File: src/rtl/cu.sv
// Complex-arithmetic unit: eight 16-bit registers, one instruction executed per clock.
module cu (
    input  logic         CLK,
    input  logic         RESET,
    input  logic [47:0]  INSTRUCTION,
    output logic [127:0] REGISTER_OUTPUT_DATA_BUS
);

    localparam int unsigned NREG  = 8;
    localparam int unsigned RW    = 16;
    localparam int unsigned OW    = 9;
    localparam int unsigned AW    = 32;

    localparam logic [2:0] OP_ADD  = 3'b000;
    localparam logic [2:0] OP_SUB  = 3'b001;
    localparam logic [2:0] OP_MUL  = 3'b010;
    localparam logic [2:0] OP_LOAD = 3'b011;

    logic [RW-1:0] regs_q [NREG];

    logic [2:0]    opcode;
    logic [2:0]    rd_re;
    logic [2:0]    rd_im;
    logic [OW-1:0] op_a;
    logic [OW-1:0] op_b;
    logic [OW-1:0] op_c;
    logic [OW-1:0] op_d;
    logic          unused_rsvd;

    assign opcode      = INSTRUCTION[47:45];
    assign rd_re       = INSTRUCTION[44:42];
    assign rd_im       = INSTRUCTION[41:39];
    assign op_a        = INSTRUCTION[38:30];
    assign op_b        = INSTRUCTION[29:21];
    assign op_c        = INSTRUCTION[20:12];
    assign op_d        = INSTRUCTION[11:3];
    assign unused_rsvd = ^INSTRUCTION[2:0];

    // Sign-extend the 9-bit operands; 32 bits hold any product sum without overflow.
    logic signed [AW-1:0] a_s;
    logic signed [AW-1:0] b_s;
    logic signed [AW-1:0] c_s;
    logic signed [AW-1:0] d_s;

    assign a_s = {{(AW-OW){op_a[OW-1]}}, op_a};
    assign b_s = {{(AW-OW){op_b[OW-1]}}, op_b};
    assign c_s = {{(AW-OW){op_c[OW-1]}}, op_c};
    assign d_s = {{(AW-OW){op_d[OW-1]}}, op_d};

    logic signed [AW-1:0] re_full_c;
    logic signed [AW-1:0] im_full_c;
    logic                 wr_en_c;

    // Compute the real/imaginary results for the current opcode.
    always_comb begin
        re_full_c = '0;
        im_full_c = '0;
        wr_en_c   = 1'b0;
        case (opcode)
            OP_ADD: begin
                re_full_c = a_s + c_s;
                im_full_c = b_s + d_s;
                wr_en_c   = 1'b1;
            end
            OP_SUB: begin
                re_full_c = a_s - c_s;
                im_full_c = b_s - d_s;
                wr_en_c   = 1'b1;
            end
            OP_MUL: begin
                re_full_c = (a_s * c_s) - (b_s * d_s);
                im_full_c = (a_s * d_s) + (b_s * c_s);
                wr_en_c   = 1'b1;
            end
            OP_LOAD: begin
                re_full_c = a_s;
                im_full_c = b_s;
                wr_en_c   = 1'b1;
            end
            default: begin
                wr_en_c = 1'b0;
            end
        endcase
    end

    // Register file update; the IM write comes last so it wins on a shared index.
    always_ff @(posedge CLK) begin
        if (RESET) begin
            for (int i = 0; i < NREG; i++) begin
                regs_q[i] <= '0;
            end
        end else if (wr_en_c) begin
            regs_q[rd_re] <= RW'(re_full_c);
            regs_q[rd_im] <= RW'(im_full_c);
        end
    end

    // Pack the register file onto the output bus, R0 in the low bits.
    always_comb begin
        REGISTER_OUTPUT_DATA_BUS = '0;
        for (int k = 0; k < NREG; k++) begin
            REGISTER_OUTPUT_DATA_BUS[k*RW +: RW] = regs_q[k];
        end
    end

endmodule

File: config.mk
export PLATFORM = asap7
export DESIGN_NAME = cu
export DESIGN_NICKNAME = d
export VERILOG_FILES = /design/src/rtl/cu.sv
export SDC_FILE = /design/constraint.sdc
export NUM_CORES = 1
export LEC_CHECK = 0
export BUFFER_PORTS_ARGS = -buffer_cell BUFx3_ASAP7_75t_R
export CAP_MARGIN = 20
export CORE_MARGIN = 0.5
export CORE_UTILIZATION = 62
export CORNER = TC
export CTS_CLUSTER_DIAMETER = 40
export DETAILED_ROUTE_END_ITERATION = 8
export GPL_TIMING_DRIVEN = 0
export PLACE_DENSITY = 0.85
export SYNTH_ARGS = -nofsm -noshare
export SYNTH_HDL_FRONTEND = slang
export SYNTH_SLANG_ARGS = --single-unit
File: constraint.sdc
# times in ps, capacitances in fF
create_clock -name CLK -period 1388 [get_ports CLK]
set_clock_uncertainty 5 [all_clocks]
set_input_delay 277.6 -clock CLK [delete_from_list [all_inputs] [get_ports CLK]]
set_output_delay 277.6 -clock CLK [all_outputs]
set_load 5 [all_outputs]
==> metrics.md, run 1 <==
| Metric | Value |
|---|---|
| Outcome | finished clean |
| Worst-Skew Late Latency | 78 ps |
| Share of post-route cells with drive strength above 1 | 40.8% |
| Routed vias/inst | 7.88 |
| Top FF cell, synth | DFFHQNx1 |
| Crit path time final | 1321 ps |
| Core ar. | 455 µm² |
| CTS tree | done |
| DP Area | 302 µm² |
| Post-synth top area cell | FAx1 |
| Setup WS post-layout | 66.8 ps |
| Worst slew margin | 52.3% |
| Crit-path max FO | 10 |
| Most frequent cells in the layout | 605 x INVx1, 300 x FAx1, 266 x AND2x2 |
| Drt drc | 0 |
| Fin. max-slew vios | 0 |
| Max incr delay on CP | 97 ps |
| Commonest non-fill, non-tap cell in the layout | INVx1 |
| Worst-case clock buffer depth | 2 |
| Seq cells post-synth | 128 |
| Largest Register | regs_q |
| Final worst-path cycle share | 95.2% |
| Worst slew pin tran | 153 ps |
| Syn nets | 2848 |
| M2 wire length | 1900 µm |
| Fmax achieved | 0.757 GHz |
| FP Rows | 79 |
| Syn avg cell area | 0.114 µm² |
| Critical Path RT | 1439 ps |
| Register-to-Register Path Depth | 4 |
| Post-Syn Area | 284 µm² |
| Register area share after synthesis | 13.2% |
| Die Ht | 22.4 µm |
| RD Place Congestion | 0.699 |
| CP startpoint kind | input port |
| Drt wl/cell | 2.62 µm |
| Max Cap Violations | 0 |
| Tightest Hold Check Type | reg2reg |
| Detail Route Antenna Nets | 0 |
| Vias in the first global route | 21000 |
| N_diodes | 0 |
| Initial Utilization | 62.4% |
| Port bufs | 162 |
| CTS-repair resized insts | 0 |
| Largest register FFs | 128 |
| FFs w/ async S/R, synth | 0% |
| CTS sink cnt | 128 |
| Fin area | 310 µm² |
| Critical Path Sink Type | flip-flop |
| # IOs | 178 |
| Largest net degree at the start of global routing | 17 |
| Num CTS Buffers | 17 |
| # hold bufs at CTS | 0 |
| H-tree levels | 4 |
| Synth top area cells | FAx1 22%, DFFHQNx1 13%, INVx1 9.3% |
| Setup_tns | 0 ps |
| Slowest CP cell | FAx1 |
| Layout Cells excl Fill | 2850 |
| Fillers | 2304 |
| DP HPWL | 6170 µm |
| Full die area | 501 µm² |
| M3 wire len | 3880 µm |
| WP data arrival | 1372 ps |
| Area growth syn-to-layout | 9.42% |
| Synth cell types | 43 |
| Fin. Hold Viols | 0 |
| Die Span X | 22.4 µm |
| M4 WL | 1330 µm |
| RSZ-0062 raised after global routing | no |
| Setup violators final | 0 |
| Clock root cell | BUFx8 |
| Clk pin slew, worst setup/hold paths | 12 ps |
| CP Class | in2reg |
| Pre-CTS setup slack | -0.00777 ps |
| Starting DRT DRC Count | 748 |
| Initial DRT Pass Iterations | 5 |
| Vias | 22500 |
| Synth warn | 1 |
| Worst Hold Depth | 2 |
| Post-CTS Setup Bufs | 0 |
| Placed Cells | 2818 |
| Syn Inst Count | 2498 |
| First-pass GRT wire length | 11400 µm |
| GR Overflow Total | 0 |
| Post-Route WL | 7480 µm |
| Gr usage total | 18.0% |
| Biggest regs | regs_q x128 |
| Nets | 3029 |
| Yosys top cell area share | 21.6% |
| Cell repeated most along the worst path | FAx1 |
==> stage by stage <==
step	util, %	hold WS, ps
after floorplan	-	68.8
after global placement	66.5	66.7
after detailed placement	66.5	66.6
after CTS	68.2	67.2
after global routing	68.2	68.1
final	68.2	66.5
==> worst paths after layout <==
| check | end | start | slack (ps) |
|---|---|---|---|
| worst min-delay path | regs_q[1][6]$_DFFE_PP_ | regs_q[1][6]$_DFFE_PP_ | 67 |
| worst min register to register | regs_q[1][6]$_DFFE_PP_ | regs_q[1][6]$_DFFE_PP_ | 67 |
| worst max-delay path | regs_q[4][14]$_DFFE_PP_ | INSTRUCTION[21] | 67 |
| worst max register to register | regs_q[7][4]$_DFFE_PP_ | regs_q[7][4]$_DFFE_PP_ | 1214 |
==> synth_stat cells, types with 4 or more instances <==
library cell and number:
AOI22x1 14, AO32x1 11, OR2x2 27, OR3x1 89, AO221x1 13, AND2x2 266, AND4x1 18, AO21x1 66
NOR2x1 66, BUFx2 128, AOI21x1 38, AND3x1 42, OA211x2 83, INVx1 605, OA21x2 67, DFFHQNx1 128
OAI21x1 19, OA22x2 5, AO222x2 62, BUFx6f 7, OR4x1 5, OAI22x1 4, MAJx2 42, FAx1 300
BUFx3 6, XOR2x2 60, XNOR2x1 12, NAND2x1 152, XNOR2x2 136
==> critical path, delay by kind of cell <==
kind / cells / cell delay, ps
compound gates: 6 / 206
xor+xnor: 1 / 23
simple gates: 5 / 178
fa+ha+maj: 8 / 391
buf+inv: 10 / 281
==> metal layers <==
metal	share of wire, %	global-route usage, %	vias up
M1	-	-	7465
M2	25	37.5	12200
M3	52	39.3	2434
M4	18	5.56	335
M5	4.4	5.03	22
M6	0.19	0.0376	8
M7	0.35	0.580	-
==> cell families (layout without fill, tap and decap cells) <==
group                      after synthesis  after routing  synth area share (%)
adders and majority gates              342            342                  23.5
xor gates and xnor gates               208            208                  11.8
and+or+nand+nor                        676            676                  21.3
buffers and inverters                  753            947                  13.4
DFF                                    128            128                  13.2
AOI/OAI and AO/OA                      391            391                  16.8
==> final cells by class <==
cell class	count	area, µm²	share of cell area, %
plain buffers	144	11.2	3.62
clock buffers	24	7.26	2.34
clock inverters	8	0.685	0.221
inverters	609	26.8	8.62
multi-input cells	1617	208	67.1
flip-flops and latches	128	37.3	12.0
well taps	158	4.61	1.48
repair buffers	162	14.2	4.57
Power of run 1 is left out: the tool's default activity adds up to more than one toggle a clock period on the data nets, which glitch-free logic cannot reach.
==> run 2: changes to the inputs <==
--- a/config.mk
+++ b/config.mk
@@ -5,6 +5,7 @@
 export SDC_FILE = /design/constraint.sdc
 export NUM_CORES = 1
 export LEC_CHECK = 0
+export ABC_AREA = 1
 export BUFFER_PORTS_ARGS = -buffer_cell BUFx3_ASAP7_75t_R
 export CAP_MARGIN = 20
 export CORE_MARGIN = 0.5
==> run 2 against run 1 <==
Compared with the run above:
- die area grew 0.49%
- final cell count grew 2.7%
- largest cell class unchanged
- fmax increased by 3.0%
- first-iteration DRC count shrank 17%
==> metrics.md, run 2 <==
| Metric | Value |
|---|---|
| Worst slew pin tran | 143 ps (was 153 ps) |
| Detail Route Antenna Nets | 0 (unchanged) |
| FFs w/ async S/R, synth | 0% (unchanged) |
| Crit-path max FO | 10 (unchanged) |
| Max Cap Violations | 0 (unchanged) |
| Setup_tns | 0 ps (unchanged) |
| Xor/xnor cell area share of the yosys netlist | 11.0% (was 11.8%) |
| N_diodes | 0 (unchanged) |
| Vias in the first global route | 20900 (was 21000) |
| # hold bufs at CTS | 0 (unchanged) |
| RD Place Congestion | 0.707 (was 0.699) |
| RSZ-0062 raised after global routing | no (unchanged) |
| Register-to-Register Path Depth | 4 (unchanged) |
| Fin. max-slew vios | 0 (unchanged) |
| Vias | 22000 (was 22500) |
| Worst Hold Depth | 3 (was 2) |
| Post-synth top area cell | FAx1 (unchanged) |
| Full die area | 504 µm² (was 501 µm²) |
| CTS sink cnt | 128 (unchanged) |
| Drt drc | 0 (unchanged) |
| FP Rows | 79 (unchanged) |
| Drt wl/cell | 2.53 µm (was 2.62 µm) |
| Adder-cell share of the synthesized area | 21.7% (was 23.5%) |
| Largest net degree at the start of global routing | 17 (unchanged) |
| Num CTS Buffers | 17 (unchanged) |
| # IOs | 178 (unchanged) |
| Biggest regs | regs_q x128 (unchanged) |
| CP startpoint kind | input port (unchanged) |
| Worst Setup SP | INSTRUCTION[29] (was INSTRUCTION[21]) |
| Outcome | finished clean (unchanged) |
| Die Span X | 22.4 µm (about the same) |
| CP Class | in2reg (unchanged) |
| Post-CTS Setup Bufs | 0 (unchanged) |
| Largest Register | regs_q (unchanged) |
| Syn nets | 2917 (was 2848) |
| H-tree levels | 4 (unchanged) |
| First-pass GRT wire length | 11200 µm (was 11400 µm) |
| Gr usage total | 17.8% (was 18.0%) |
| Nets | 3106 (was 3029) |
| Fillers | 2134 (was 2304) |
| Reg2Reg Setup Slack | 1254 ps (was 1214 ps) |
| Most frequent cells in the layout | 689 x INVx1, 300 x FAx1, 295 x AND2x2 (was 605 x INVx1, 300 x FAx1, 266 x AND2x2) |
| Critical Path Sink Type | flip-flop (unchanged) |
| Die Ht | 22.4 µm (about the same) |
| Syn avg cell area | 0.111 µm² (was 0.114 µm²) |
| Initial Utilization | 62.5% (was 62.4%) |
| Slowest CP cell | FAx1 (unchanged) |
| Setup violators final | 0 (unchanged) |
| Largest register FFs | 128 (unchanged) |
| Min-delay src | regs_q[7][1]$_DFFE_PP_ (was regs_q[1][6]$_DFFE_PP_) |
| Port bufs | 170 (was 162) |
| Compound-Gate Fraction of Synth Area | 18.2% (was 16.8%) |
| Top FF cell, synth | DFFHQNx1 (unchanged) |
| Share of post-route cells with drive strength above 1 | 30.9% (was 40.8%) |
| Reg2Reg Launch Point | regs_q[6][14]$_DFFE_PP_ (was regs_q[7][4]$_DFFE_PP_) |
| Critical Path RT | 1439 ps (about the same) |
| Synth warn | 1 (unchanged) |
| Core ar. | 456 µm² (was 455 µm²) |
| Clk pin slew, worst setup/hold paths | 14 ps (was 12 ps) |
| Seq cells post-synth | 128 (unchanged) |
| Fin. Hold Viols | 0 (unchanged) |
| Setup WS post-layout | 105 ps (was 66.8 ps) |
| CTS tree | done (unchanged) |
| Synth top area cells | FAx1 21%, DFFHQNx1 13%, INVx1 11% (was FAx1 22%, DFFHQNx1 13%, INVx1 9.3%) |
| Pre-CTS setup slack | 32.0 ps (was -0.00777 ps) |
| Final hold slack | 63.3 ps (was 66.5 ps) |
| Starting DRT DRC Count | 620 (was 748) |
| GR Overflow Total | 0 (unchanged) |
| Commonest non-fill, non-tap cell in the layout | INVx1 (unchanged) |
| Largest family of logic cells by synthesized area | simple AND/OR/NAND/NOR gates (was adder cells) |
| Synth cell types | 37 (was 43) |
| Simple-gate portion of the synthesized area | 22.2% (was 21.3%) |
| Clock root cell | BUFx8 (unchanged) |
| Worst slew margin | 55.3% (was 52.3%) |
| CTS-repair resized insts | 0 (unchanged) |
| Worst-Skew Late Latency | 80 ps (was 78 ps) |
| Fmax achieved | 0.779 GHz (was 0.757 GHz) |
| Tightest Hold Check Type | reg2reg (unchanged) |
| Routed vias/inst | 7.51 (was 7.88) |
| Max incr delay on CP | 113 ps (was 97 ps) |
| Crit path time final | 1283 ps (was 1321 ps) |
| Register area share after synthesis | 13.1% (was 13.2%) |
| Worst-case clock buffer depth | 2 (unchanged) |
| Initial DRT Pass Iterations | 5 (unchanged) |
| DP HPWL | 6260 µm (was 6170 µm) |
| Post-Route WL | 7400 µm (was 7480 µm) |
| WP data arrival | 1335 ps (was 1372 ps) |
| Most common cell in the netlist | INVx1 (unchanged) |
| Syn Inst Count | 2567 (was 2498) |
| Final worst-path cycle share | 92.4% (was 95.2%) |
| Area growth syn-to-layout | 9.73% (was 9.42%) |
| Post-Syn Area | 285 µm² (was 284 µm²) |
| Post-synth top cells | 689 x INVx1, 300 x FAx1, 295 x AND2x2, 175 x NAND2x1, 157 x XOR2x2 (was 605 x INVx1, 300 x FAx1, 266 x AND2x2, 152 x NAND2x1, 136 x XNOR2x2) |
| Yosys top cell area share | 21.5% (was 21.6%) |
-- run 2: cells by family after synthesis --
family,Yosys count
AO/OA/AOI/OAI,431
XOR/XNOR,196
adder cells (fa/ha/maj),305
buffers and inverters,808
flip-flops,128
AND/OR/NAND/NOR,699
-- run 2: final timing paths --
| kind | end |
|---|---|
| worst max register to register | regs_q[6][14]$_DFFE_PP_ |
| worst max-delay path | regs_q[0][15]$_DFFE_PP_ |
| worst min register to register | regs_q[7][1]$_DFFE_PP_ |
| worst min-delay path | regs_q[7][1]$_DFFE_PP_ |
-- run 2: cell type report --
| class | instances | area, µm² | area share [%] |
|---|---|---|---|
| clock buffer | 21 | 6.82 | 2.18 |
| sequential | 128 | 37.3 | 11.9 |
| timing repair buffer | 170 | 14.9 | 4.75 |
| clock inverter | 10 | 1.44 | 0.461 |
| inverter | 693 | 30.4 | 9.71 |
| tap | 158 | 4.61 | 1.47 |
| multi-input combinational | 1631 | 209 | 66.7 |
| buffer | 115 | 8.78 | 2.81 |
-- run 2: metrics by stage --
step,cell area (µm²),utilization [%],std cells
floorplan,285,-,2567
global placement,305,66.8,2895
detailed placement,305,66.8,2895
CTS,313,68.6,2926
global route,313,68.6,2926
finish,313,68.6,2926
-- run 2: critical path: cells and delay by family --
kind                       cells  cell delay (ps)
AOI/OAI and AO/OA              2               73
adders and majority gates      6              426
xor gates and xnor gates       1               56
buffers and inverters          9              259
and+or+nand+nor               10              230
-- run 2: per-layer routing --
metal  vias up  global-route usage (%)  routed length (µm)
M1        7434                       -                   -
M4         329                    5.97                1360
M6           0                       0                  27
M3        2297                    38.4                3790
M2       11900                    36.9                1850
M5          22                    5.66                 370
M7           -                       0                   0
Power of run 2 is left out for the same reason.
